### src/rtl/sm_line_pkg.sv
// Shared types and constants for the line detector.
package sm_line_pkg;

  localparam int FRAME_LEN = 48;

  typedef enum logic [1:0] {
    IDLE   = 2'd0,
    FOLLOW = 2'd1,
    NODE   = 2'd2,
    LOST   = 2'd3
  } state_t;

  typedef enum logic [1:0] {
    STOP     = 2'b00,
    LEFT     = 2'b01,
    RIGHT    = 2'b10,
    STRAIGHT = 2'b11
  } steer_t;

  // Pattern {left, centre, right} to steer; an all-white pattern keeps the last decision.
  function automatic steer_t steer_map(input logic [2:0] pat, input steer_t prev);
    steer_t s;
    s = prev;
    case (pat)
      3'b010, 3'b111, 3'b101: s = STRAIGHT;
      3'b100, 3'b110:         s = LEFT;
      3'b001, 3'b011:         s = RIGHT;
      default:                s = prev;
    endcase
    return s;
  endfunction

endpackage

### src/rtl/sm_line_avg.sv
// One sensor channel: optional 4-sample moving average.
// SM_LINE_AVG_EN defined: 4-deep history with running 14-bit sum, valid after 4 samples.
// SM_LINE_AVG_EN undefined: sample registered directly, valid after 1 sample.
module sm_line_avg (
  input  logic        clk,
  input  logic        rst,
  input  logic        sample_en,
  input  logic [11:0] din,
  output logic [11:0] avg,
  output logic        valid
);

`ifdef SM_LINE_AVG_EN
  logic [11:0] hist [4];
  logic [13:0] sum;
  logic [2:0]  vcnt;

  // Shift the history and keep the sum exact by adding the new sample and dropping the oldest.
  always_ff @(posedge clk or posedge rst) begin
    if (rst) begin
      for (int i = 0; i < 4; i++) hist[i] <= '0;
      sum  <= '0;
      vcnt <= '0;
    end else if (sample_en) begin
      hist[0] <= din;
      for (int i = 1; i < 4; i++) hist[i] <= hist[i-1];
      sum <= sum + {2'b00, din} - {2'b00, hist[3]};
      if (vcnt != 3'd4) vcnt <= vcnt + 3'd1;
    end
  end

  assign avg   = sum[13:2];
  assign valid = vcnt[2];
`else
  // Bypass: hold the latest sample, valid from the first one.
  always_ff @(posedge clk or posedge rst) begin
    if (rst) begin
      avg   <= '0;
      valid <= 1'b0;
    end else if (sample_en) begin
      avg   <= din;
      valid <= 1'b1;
    end
  end
`endif

endmodule

### src/rtl/sm_line_detector.sv
// Three-sensor line detector: frame timing, averaging, debounce and steering FSM.
// Averaging is compiled in only when SM_LINE_AVG_EN is defined.
//
// state  | meaning
// IDLE   | waiting for valid averages and a first debounced pattern
// FOLLOW | tracking the line, steering from the pattern
// NODE   | all three sensors black (junction)
// LOST   | pattern stayed white for LOST_FRAMES frames; steer STOP
module sm_line_detector
  import sm_line_pkg::*;
#(
  parameter logic [11:0] THRESHOLD   = 12'd1500,
  parameter int unsigned DEBOUNCE    = 3,
  parameter int unsigned LOST_FRAMES = 8
) (
  input  logic        adc_sck,
  input  logic        reset,
  input  logic [11:0] d_out_ch1,
  input  logic [11:0] d_out_ch3,
  input  logic [11:0] d_out_ch4,
  output logic [2:0]  line_pattern,
  output logic [1:0]  steer,
  output logic        node_pulse,
  output logic [3:0]  node_count,
  output logic        lost
);

  localparam logic [3:0] DB_MAX    = 4'(DEBOUNCE);
  localparam logic [7:0] LOST_MAX  = 8'(LOST_FRAMES);
  localparam logic [5:0] FRAME_END = 6'(FRAME_LEN - 1);

  logic [5:0]  frame_cnt;
  logic        frame_tick;
  logic [2:0]  tick_pipe;
  logic [11:0] avg_l, avg_c, avg_r;
  logic        val_l, val_c, val_r;
  logic        avg_valid;
  logic [2:0]  raw;
  logic [2:0]  prev_raw;
  logic [3:0]  db_cnt;
  logic        pattern_loaded;
  state_t      state, state_next;
  steer_t      steer_q, steer_next;
  logic [7:0]  lost_cnt, lost_cnt_next;
  logic        node_entry;

  assign frame_tick = (frame_cnt == FRAME_END);

  // Frame counter plus a delay line: tick_pipe[0] averages fresh, [1] debounce done, [2] pattern loaded.
  always_ff @(posedge adc_sck or posedge reset) begin
    if (reset) begin
      frame_cnt <= '0;
      tick_pipe <= '0;
    end else begin
      frame_cnt <= frame_tick ? 6'd0 : frame_cnt + 6'd1;
      tick_pipe <= {tick_pipe[1:0], frame_tick};
    end
  end

  sm_line_avg u_avg_l (.clk(adc_sck), .rst(reset), .sample_en(frame_tick), .din(d_out_ch1), .avg(avg_l), .valid(val_l));
  sm_line_avg u_avg_c (.clk(adc_sck), .rst(reset), .sample_en(frame_tick), .din(d_out_ch3), .avg(avg_c), .valid(val_c));
  sm_line_avg u_avg_r (.clk(adc_sck), .rst(reset), .sample_en(frame_tick), .din(d_out_ch4), .avg(avg_r), .valid(val_r));

  assign avg_valid = val_l & val_c & val_r;
  assign raw = {avg_l >= THRESHOLD, avg_c >= THRESHOLD, avg_r >= THRESHOLD};

  // Per-frame debounce; the stable pattern loads one cycle after the count reaches DEBOUNCE.
  always_ff @(posedge adc_sck or posedge reset) begin
    if (reset) begin
      prev_raw       <= '0;
      db_cnt         <= '0;
      line_pattern   <= '0;
      pattern_loaded <= 1'b0;
    end else begin
      if (tick_pipe[0] && avg_valid) begin
        prev_raw <= raw;
        if (raw != prev_raw)     db_cnt <= 4'd1;
        else if (db_cnt != DB_MAX) db_cnt <= db_cnt + 4'd1;
      end
      if (tick_pipe[1] && db_cnt == DB_MAX) begin
        line_pattern   <= prev_raw;
        pattern_loaded <= 1'b1;
      end
    end
  end

  // Next-state, steering and lost-frame counting, evaluated once per frame.
  always_comb begin
    state_next    = state;
    steer_next    = steer_q;
    lost_cnt_next = lost_cnt;
    node_entry    = 1'b0;
    if (tick_pipe[2]) begin
      if (line_pattern != 3'b000)
        lost_cnt_next = '0;
      else if (state == FOLLOW && lost_cnt != LOST_MAX)
        lost_cnt_next = lost_cnt + 8'd1;

      case (state)
        IDLE:   if (pattern_loaded) state_next = FOLLOW;
        FOLLOW: begin
          if (line_pattern == 3'b111)        state_next = NODE;
          else if (lost_cnt_next == LOST_MAX) state_next = LOST;
        end
        NODE:   if (line_pattern != 3'b111) state_next = FOLLOW;
        LOST: begin
          if (line_pattern == 3'b111)        state_next = NODE;
          else if (line_pattern != 3'b000)   state_next = FOLLOW;
        end
        default: state_next = IDLE;
      endcase

      node_entry = (state_next == NODE) && (state != NODE);
      if (state_next == FOLLOW || state_next == NODE)
        steer_next = steer_map(line_pattern, steer_q);
      else
        steer_next = STOP;
    end
  end

  // State and registered outputs.
  always_ff @(posedge adc_sck or posedge reset) begin
    if (reset) begin
      state      <= IDLE;
      steer_q    <= STOP;
      lost_cnt   <= '0;
      node_pulse <= 1'b0;
      node_count <= '0;
      lost       <= 1'b0;
    end else begin
      state      <= state_next;
      steer_q    <= steer_next;
      lost_cnt   <= lost_cnt_next;
      node_pulse <= node_entry;
      node_count <= node_count + {3'b000, node_entry};
      lost       <= (state_next == LOST);
    end
  end

  assign steer = steer_q;

endmodule

### config.mk
export PLATFORM = asap7
export DESIGN_NAME = sm_line_detector
export DESIGN_NICKNAME = d
export VERILOG_FILES = /design/src/rtl/sm_line_pkg.sv /design/src/rtl/sm_line_avg.sv /design/src/rtl/sm_line_detector.sv
export SDC_FILE = /design/constraint.sdc
export NUM_CORES = 1
export LEC_CHECK = 0
export BUFFER_PORTS_ARGS = -buffer_cell BUFx3_ASAP7_75t_R
export CAP_MARGIN = 20
export CORE_UTILIZATION = 55
export CORNER = WC
export CTS_BUF_LIST = BUFx16f_ASAP7_75t_R
export CTS_CLUSTER_DIAMETER = 20
export DETAILED_ROUTE_END_ITERATION = 10
export PLACE_DENSITY = 0.78
export SYNTH_ARGS = -nofsm -noshare
export SYNTH_HDL_FRONTEND = slang
export SYNTH_SLANG_ARGS = --single-unit
### constraint.sdc
# times in ps, capacitances in fF
create_clock -name adc_sck -period 1162 [get_ports adc_sck]
set_clock_uncertainty 15 [all_clocks]
set_input_delay 0 -clock adc_sck [delete_from_list [all_inputs] [get_ports adc_sck]]
set_output_delay 0 -clock adc_sck [all_outputs]
set_load 2 [all_outputs]
==> Word-level counts from Yosys, hierarchy flattened <==
Cells that the tools add are included.
{ "classes": {"n_addsub": 4, "reduce_logical": 13, "muxes": 18, "magnitude_cmp": 3, "n_eq_ne": 22} }
{ "op_table": {"columns": ["op", "count"], "rows": [
  ["$ge 12x11->1 const B", 3],
  ["$mux 8", 3],
  ["$mux 2", 9],
  ["$eq 3x3->1 const B", 4],
  ["$add 8x1->8 const B", 1],
  ["$eq 2x2->1 const B", 4],
  ["$eq 8x4->1 const B", 1],
  ["$mux 4", 2],
  ["$ne 8x4->1 const B", 1],
  ["$pmux 2 s4", 1],
  ["$add 6x1->6 const B", 1],
  ["$eq 3x2->1 const B", 2],
  ["$eq 6x6->1 const B", 1],
  ["$mux 6", 1],
  ["$pmux 2 s3", 1],
  ["$add 4x1->4", 1],
  ["$add 4x1->4 const B", 1],
  ["$eq 2x1->1 const B", 2],
  ["$eq 4x2->1 const B", 1],
  ["$logic_and 1x1->1", 4],
  ["$ne 4x1->1 const B", 1],
  ["$ne 4x2->1 const B", 1],
  ["$reduce_and 2->1", 2],
  ["$reduce_or 2->1", 2],
  ["other kinds (10)", 10]
]} }
{ "totals": {"output_inout_bits": 11, "wordCells": 76, "reg_bits": 75} }

==> Longest topological paths before layout <==
{ "depth": {"depth_word": 14, "ltp_mapped": 7, "ltp_nobuf": 6} }

==> Modules after synthesis <==
A second synthesis with hierarchy kept.
{ "hier_totals": {"hier_cells": 395, "hier_area_um2": 57.095} }
{ "by_module_without_submodules": {"columns": ["mod", "seq_area_each_um2", "area_per_inst_um2", "instances", "cells_per_inst"], "rows": [
  ["sm_line_detector", 14.405, 31.682, 1, 227],
  ["sm_line_avg", 4.928, 8.471, 3, 56]
]} }

==> Least setup slack after synthesis <==
OpenSTA, ideal clock, no wires.
{ "synth_path": {"path_type": "reg2reg", "from": "register frame_cnt[0]", "to": "register u_avg_l.avg[10]", "path_slack_ps": 717.6, "arrival_time_ps": 395.2, "stages_incl_launch_ff": 8, "required_ps": 1112.9, "path_cell_list": "DFFASRHQNx1 OR3x1 OR2x2 OR3x1 BUFx3 BUFx3 NAND2x1 OA21x2"} }
{ "synth_between": {"elab_chain_cells": 1} }
{ "synth_rtl": {"columns": ["item", "line_no", "source"], "rows": [
  ["start, declared", "sm_line_detector.sv:32", "logic [5:0] frame_cnt;"],
  ["start signal, assigned", "sm_line_detector.sv:55", "frame_cnt <= frame_tick ? 6'd0 : frame_cnt + 6'd1;"],
  ["$eq 6x6->1", "sm_line_detector.sv:47", "assign frame_tick = (frame_cnt == FRAME_END);"],
  ["end signal, assigned", "sm_line_avg.sv:41", "avg <= din;"],
  ["end, declared", "sm_line_avg.sv:9", "output logic [11:0] avg,"]
]} }
Every way passes these cells.
A chain may end at the register's enable or synchronous reset.

==> Worst setup path in the final report <==
{ "layout_path": {"from": "register frame_cnt[0]", "to": "register u_avg_c.avg[7]"} }
{ "layout_between": {"elab_chain_cells": 1} }
{ "layout_rtl": {"columns": ["item", "line_no"], "rows": [
  ["$eq 6x6->1", "sm_line_detector.sv:47"],
  ["end signal, assigned", "sm_line_avg.sv:41"],
  ["end, declared", "sm_line_avg.sv:9"]
]} }
Every way passes these cells.

==> results by group <==
CTS
  • CTS tree: done
  • CTS Buffer Depth: 2
  • CTS H-tree lvls: 3
  • CTS clk-pin slew, worst paths: between 15 and 20 ps
  • Clock root buffer: BUFx16f
  • Num Clock Sinks: 69
  • Clock Latency Late Sink: between 60 and 70 ps
  • Post-CTS Setup Bufs: 0
  • Post-cts resize count: 0
  • Cts bufs inserted: 9
  • CTS Hold Buffers Added: 60

Synth
  • Ranking of synthesized cells by area: DFFASRHQNx1 (53%), OA21x2 (9.5%), NAND2x1 (6.7%)
  • Mapped Area: 49.7 sq um
  • Top cell type by total area after synthesis: DFFASRHQNx1
  • Synth Flop Type: DFFASRHQNx1
  • Warnings from Yosys: 1
  • Register bit count reported by yosys: 69
  • Adder-Cell Fraction of Synth Area: 0
  • Synth cell types: 36
  • Synthesized-area fraction occupied by ao, oa, aoi and oai cells: 0.203
  • Syn_area_per_cell: between 0.15 and 0.2 sq um
  • Largest family of logic cells by synthesized area: compound AO/OA/AOI/OAI gates
  • Simple-gate share of the synthesized area: 0.194
  • Asr flop ratio synth: 1.00
  • Seq/Total Area, Yosys: 0.527
  • Post-Synthesis Cells: 320
  • Xor-xnor portion of the synthesized cell area: 0.0194
  • Top cell type's share of synthesized area: 0.527

Critical path
  • Startpoint Class: register
  • R2r startpoint: frame_cnt[0]$_DFF_PP0_
  • CP Capture Type: register
  • Register-to-register setup slack: 628 ps
  • Reg-to-reg endpoint: u_avg_c.avg[7]$_DFFE_PP0P_
  • Crit Path Category: register to register
  • Arr. time, crit path: 548 ps
  • Critical path peak fanout: 60
  • Critical Path RT: ~1200 ps
  • Reg2Reg Depth: 6

Drt
  • Vias per cell: 6.17
  • Total Wirelength: 825 um
  • M3 routed WL: 428 um
  • Routed vias: 3469
  • Post-DRT Antenna Nets: 0
  • Routed WL per cell: around 1.5 um
  • First-pass DRT Iterations: 3
  • M2 wire length: 308 um
  • DRC violations left: 0
  • Iteration-0 DRC count of the detailed router: 123
  • M4 wire length: 63 um

Power and ir drop
  • Max IR drop VDD: 0.944 mV
  • Power Density: 1850 nW/um^2
  • Static leakage: 0.707 uW

Timing
  • Minimum clock period: 534 ps
  • Maximum clock frequency: around 1.9 GHz
  • Final Slew Violations: 0
  • Worst Hold Slack: 6.92 ps
  • Fin. Hold Viols: 0
  • Max_slew headroom: 0.149
  • Setup TNS: 0 ps
  • RSZ-0062 raised after global routing: no
  • Setup-failing EPs final: 0
  • Final Cycle Share: 0.460
  • Slew @ Worst Pin: approximately 270 ps

Min path
  • Hold path depth: 4
  • WHS Endpoint: u_avg_l.avg[7]$_DFFE_PP0P_
  • HP Class: input port to register
  • Hold Crit Start: d_out_ch1[7]

Die
  • Die span in x: 11.5 um
  • Io pins: 49
  • Initial core utilization: 0.572
  • Core ar.: 86.8 sq um
  • Die area: 132 sq um
  • # rows: 34
  • Height of the die: 11.5 um

GRT
  • Tot GR Track Use: 0.0809
  • First-pass GRT wire length: between 1000 and 1500 um
  • Largest net degree at the start of global routing: 61
  • Vias in the first global route: 3362
  • Grt ovf: 0

Outcome
  • Status: completed

Layout
  • Util after Layout: 0.750
  • NumNets Final: between 500 and 600
  • Number of diodes: 0
  • Syn-to-layout area delta: 31.0%
  • Layout cell share with drive strength beyond 1: 0.405

Placement
  • Post-DP HPWL: 553 um
  • Port Buf Inserts: 42
  • RD Place Congestion: roughly 0.53

Flow run
  • Max-cap violations: 0
[per-stage QoR]
| step | worst slack [ps] | cells | total power (uW) | area (sq um) |
|---|---|---|---|---|
| 2_1_floorplan | 718 | 388 | 47.7 | 52.6 |
| 3_3_place_gp | 645 | 486 | 50.2 | 57.3 |
| 3_5_place_dp | 641 | 486 | 50.3 | 57.3 |
| 4_1_cts | 638 | 562 | 120 | 65.1 |
| 5_1_grt | 603 | 562 | 123 | 65.1 |
| 6_report | 628 | 562 | 120 | 65.1 |
[worst max-delay path, cell delays in order, from the launching register on]
cell	delay (ps)
DFFASRHQNx1	111
OR3x1	71
OR2x2	47
OR3x1	46
BUFx3	104
NAND2x1	51
OA21x2	42
[cells in the mapped netlist, types with 3 or more instances]
cell / number
AND2x2: 6
AND3x1: 9
AO21x1: 14
AOI21x1: 7
BUFx2: 8
BUFx3: 4
DFFASRHQNx1: 69
INVx1: 32
NAND2x1: 38
NOR2x1: 4
OA211x2: 6
OA21x2: 46
OA31x2: 3
OAI21x1: 9
OR2x2: 8
OR3x1: 21
OR4x1: 8
XNOR2x2: 3
XOR2x2: 3
[flip-flops by register name, summed over array words and instances (netlist names)]
signal / flops
node_pulse: 1
frame_cnt: 6
node_count: 4
lost_cnt: 8
db_cnt: 4
prev_raw: 3
u_avg_l.avg: 10
pattern_loaded: 1
state: 2
tick_pipe: 3
u_avg_c.avg: 10
u_avg_r.avg: 10
line_pattern: 3
steer: 2
lost: 1
u_avg_r.valid: 1
[cell type report]
cell class                 count  area, sq um
clock inverter                 7        0.510
sequential                    69         26.2
clock buffer                   9         2.89
tap                           68         1.98
timing repair buffer         104         8.21
fill                         444         21.7
multi-input combinational    202         20.7
inverter                      34         1.57
tie                           69         3.02
[cell usage in the layout, fill, tap and decap left out, drive strengths merged, types with 6 or more instances in the layout]
master,instances
TIEHI,69
BUF,113
OA211,6
DFFASRHQN,69
NAND2,39
OA21,46
OR4,8
AO21,14
INV,41
AOI21,7
AND3,9
OR2,8
OR3,21
AND2,7
OAI21,9
[metal layers]
layer / share of wire / up-vias / global-route usage
M1: - / 1354 / -
M2: 0.37 / 1907 / 0.181
M3: 0.52 / 181 / 0.166
M4: 0.076 / 27 / 0.0239
M5: 0.029 / 0 / 0.0263
M6: 0 / 0 / 0
M7: 0 / - / 0
[kinds of logic after synthesis]
kind of cell | count (synthesis)
DFF | 69
other | 1
and+or+nand+nor | 104
xor gates and xnor gates | 6
buffers and inverters | 48
AOI/OAI and AO/OA | 92
[how the worst max path moves through the flow]
| stage | from | endpoint | slack, ps | cells past startpoint |
|---|---|---|---|---|
| 3_5_place_dp | frame_cnt[0]$_DFF_PP0_ | u_avg_l.avg[4]$_DFFE_PP0P_ | 641 | 6 |
| 5_1_grt | frame_cnt[0]$_DFF_PP0_ | u_avg_r.avg[6]$_DFFE_PP0P_ | 603 | 6 |
| 6_report | frame_cnt[0]$_DFF_PP0_ | u_avg_c.avg[7]$_DFFE_PP0P_ | 628 | 6 |
| 2_1_floorplan | frame_cnt[0]$_DFF_PP0_ | u_avg_l.avg[10]$_DFFE_PP0P_ | 718 | 7 |
| 4_1_cts | frame_cnt[0]$_DFF_PP0_ | u_avg_c.avg[10]$_DFFE_PP0P_ | 638 | 6 |
| 3_3_place_gp | frame_cnt[0]$_DFF_PP0_ | u_avg_l.avg[4]$_DFFE_PP0P_ | 645 | 6 |
[power by group]
part / leakage, uW / switching, uW / internal, uW / total, uW
combinational: 0.482 / 5.07 / 6.46 / 12.0
sequential: 0.153 / 1.16 / 39.2 / 40.5
clock: 0.0711 / 24.4 / 43.3 / 67.8
total: 0.707 / 30.6 / 89.0 / 120
(Power assumes the default switching activity.)
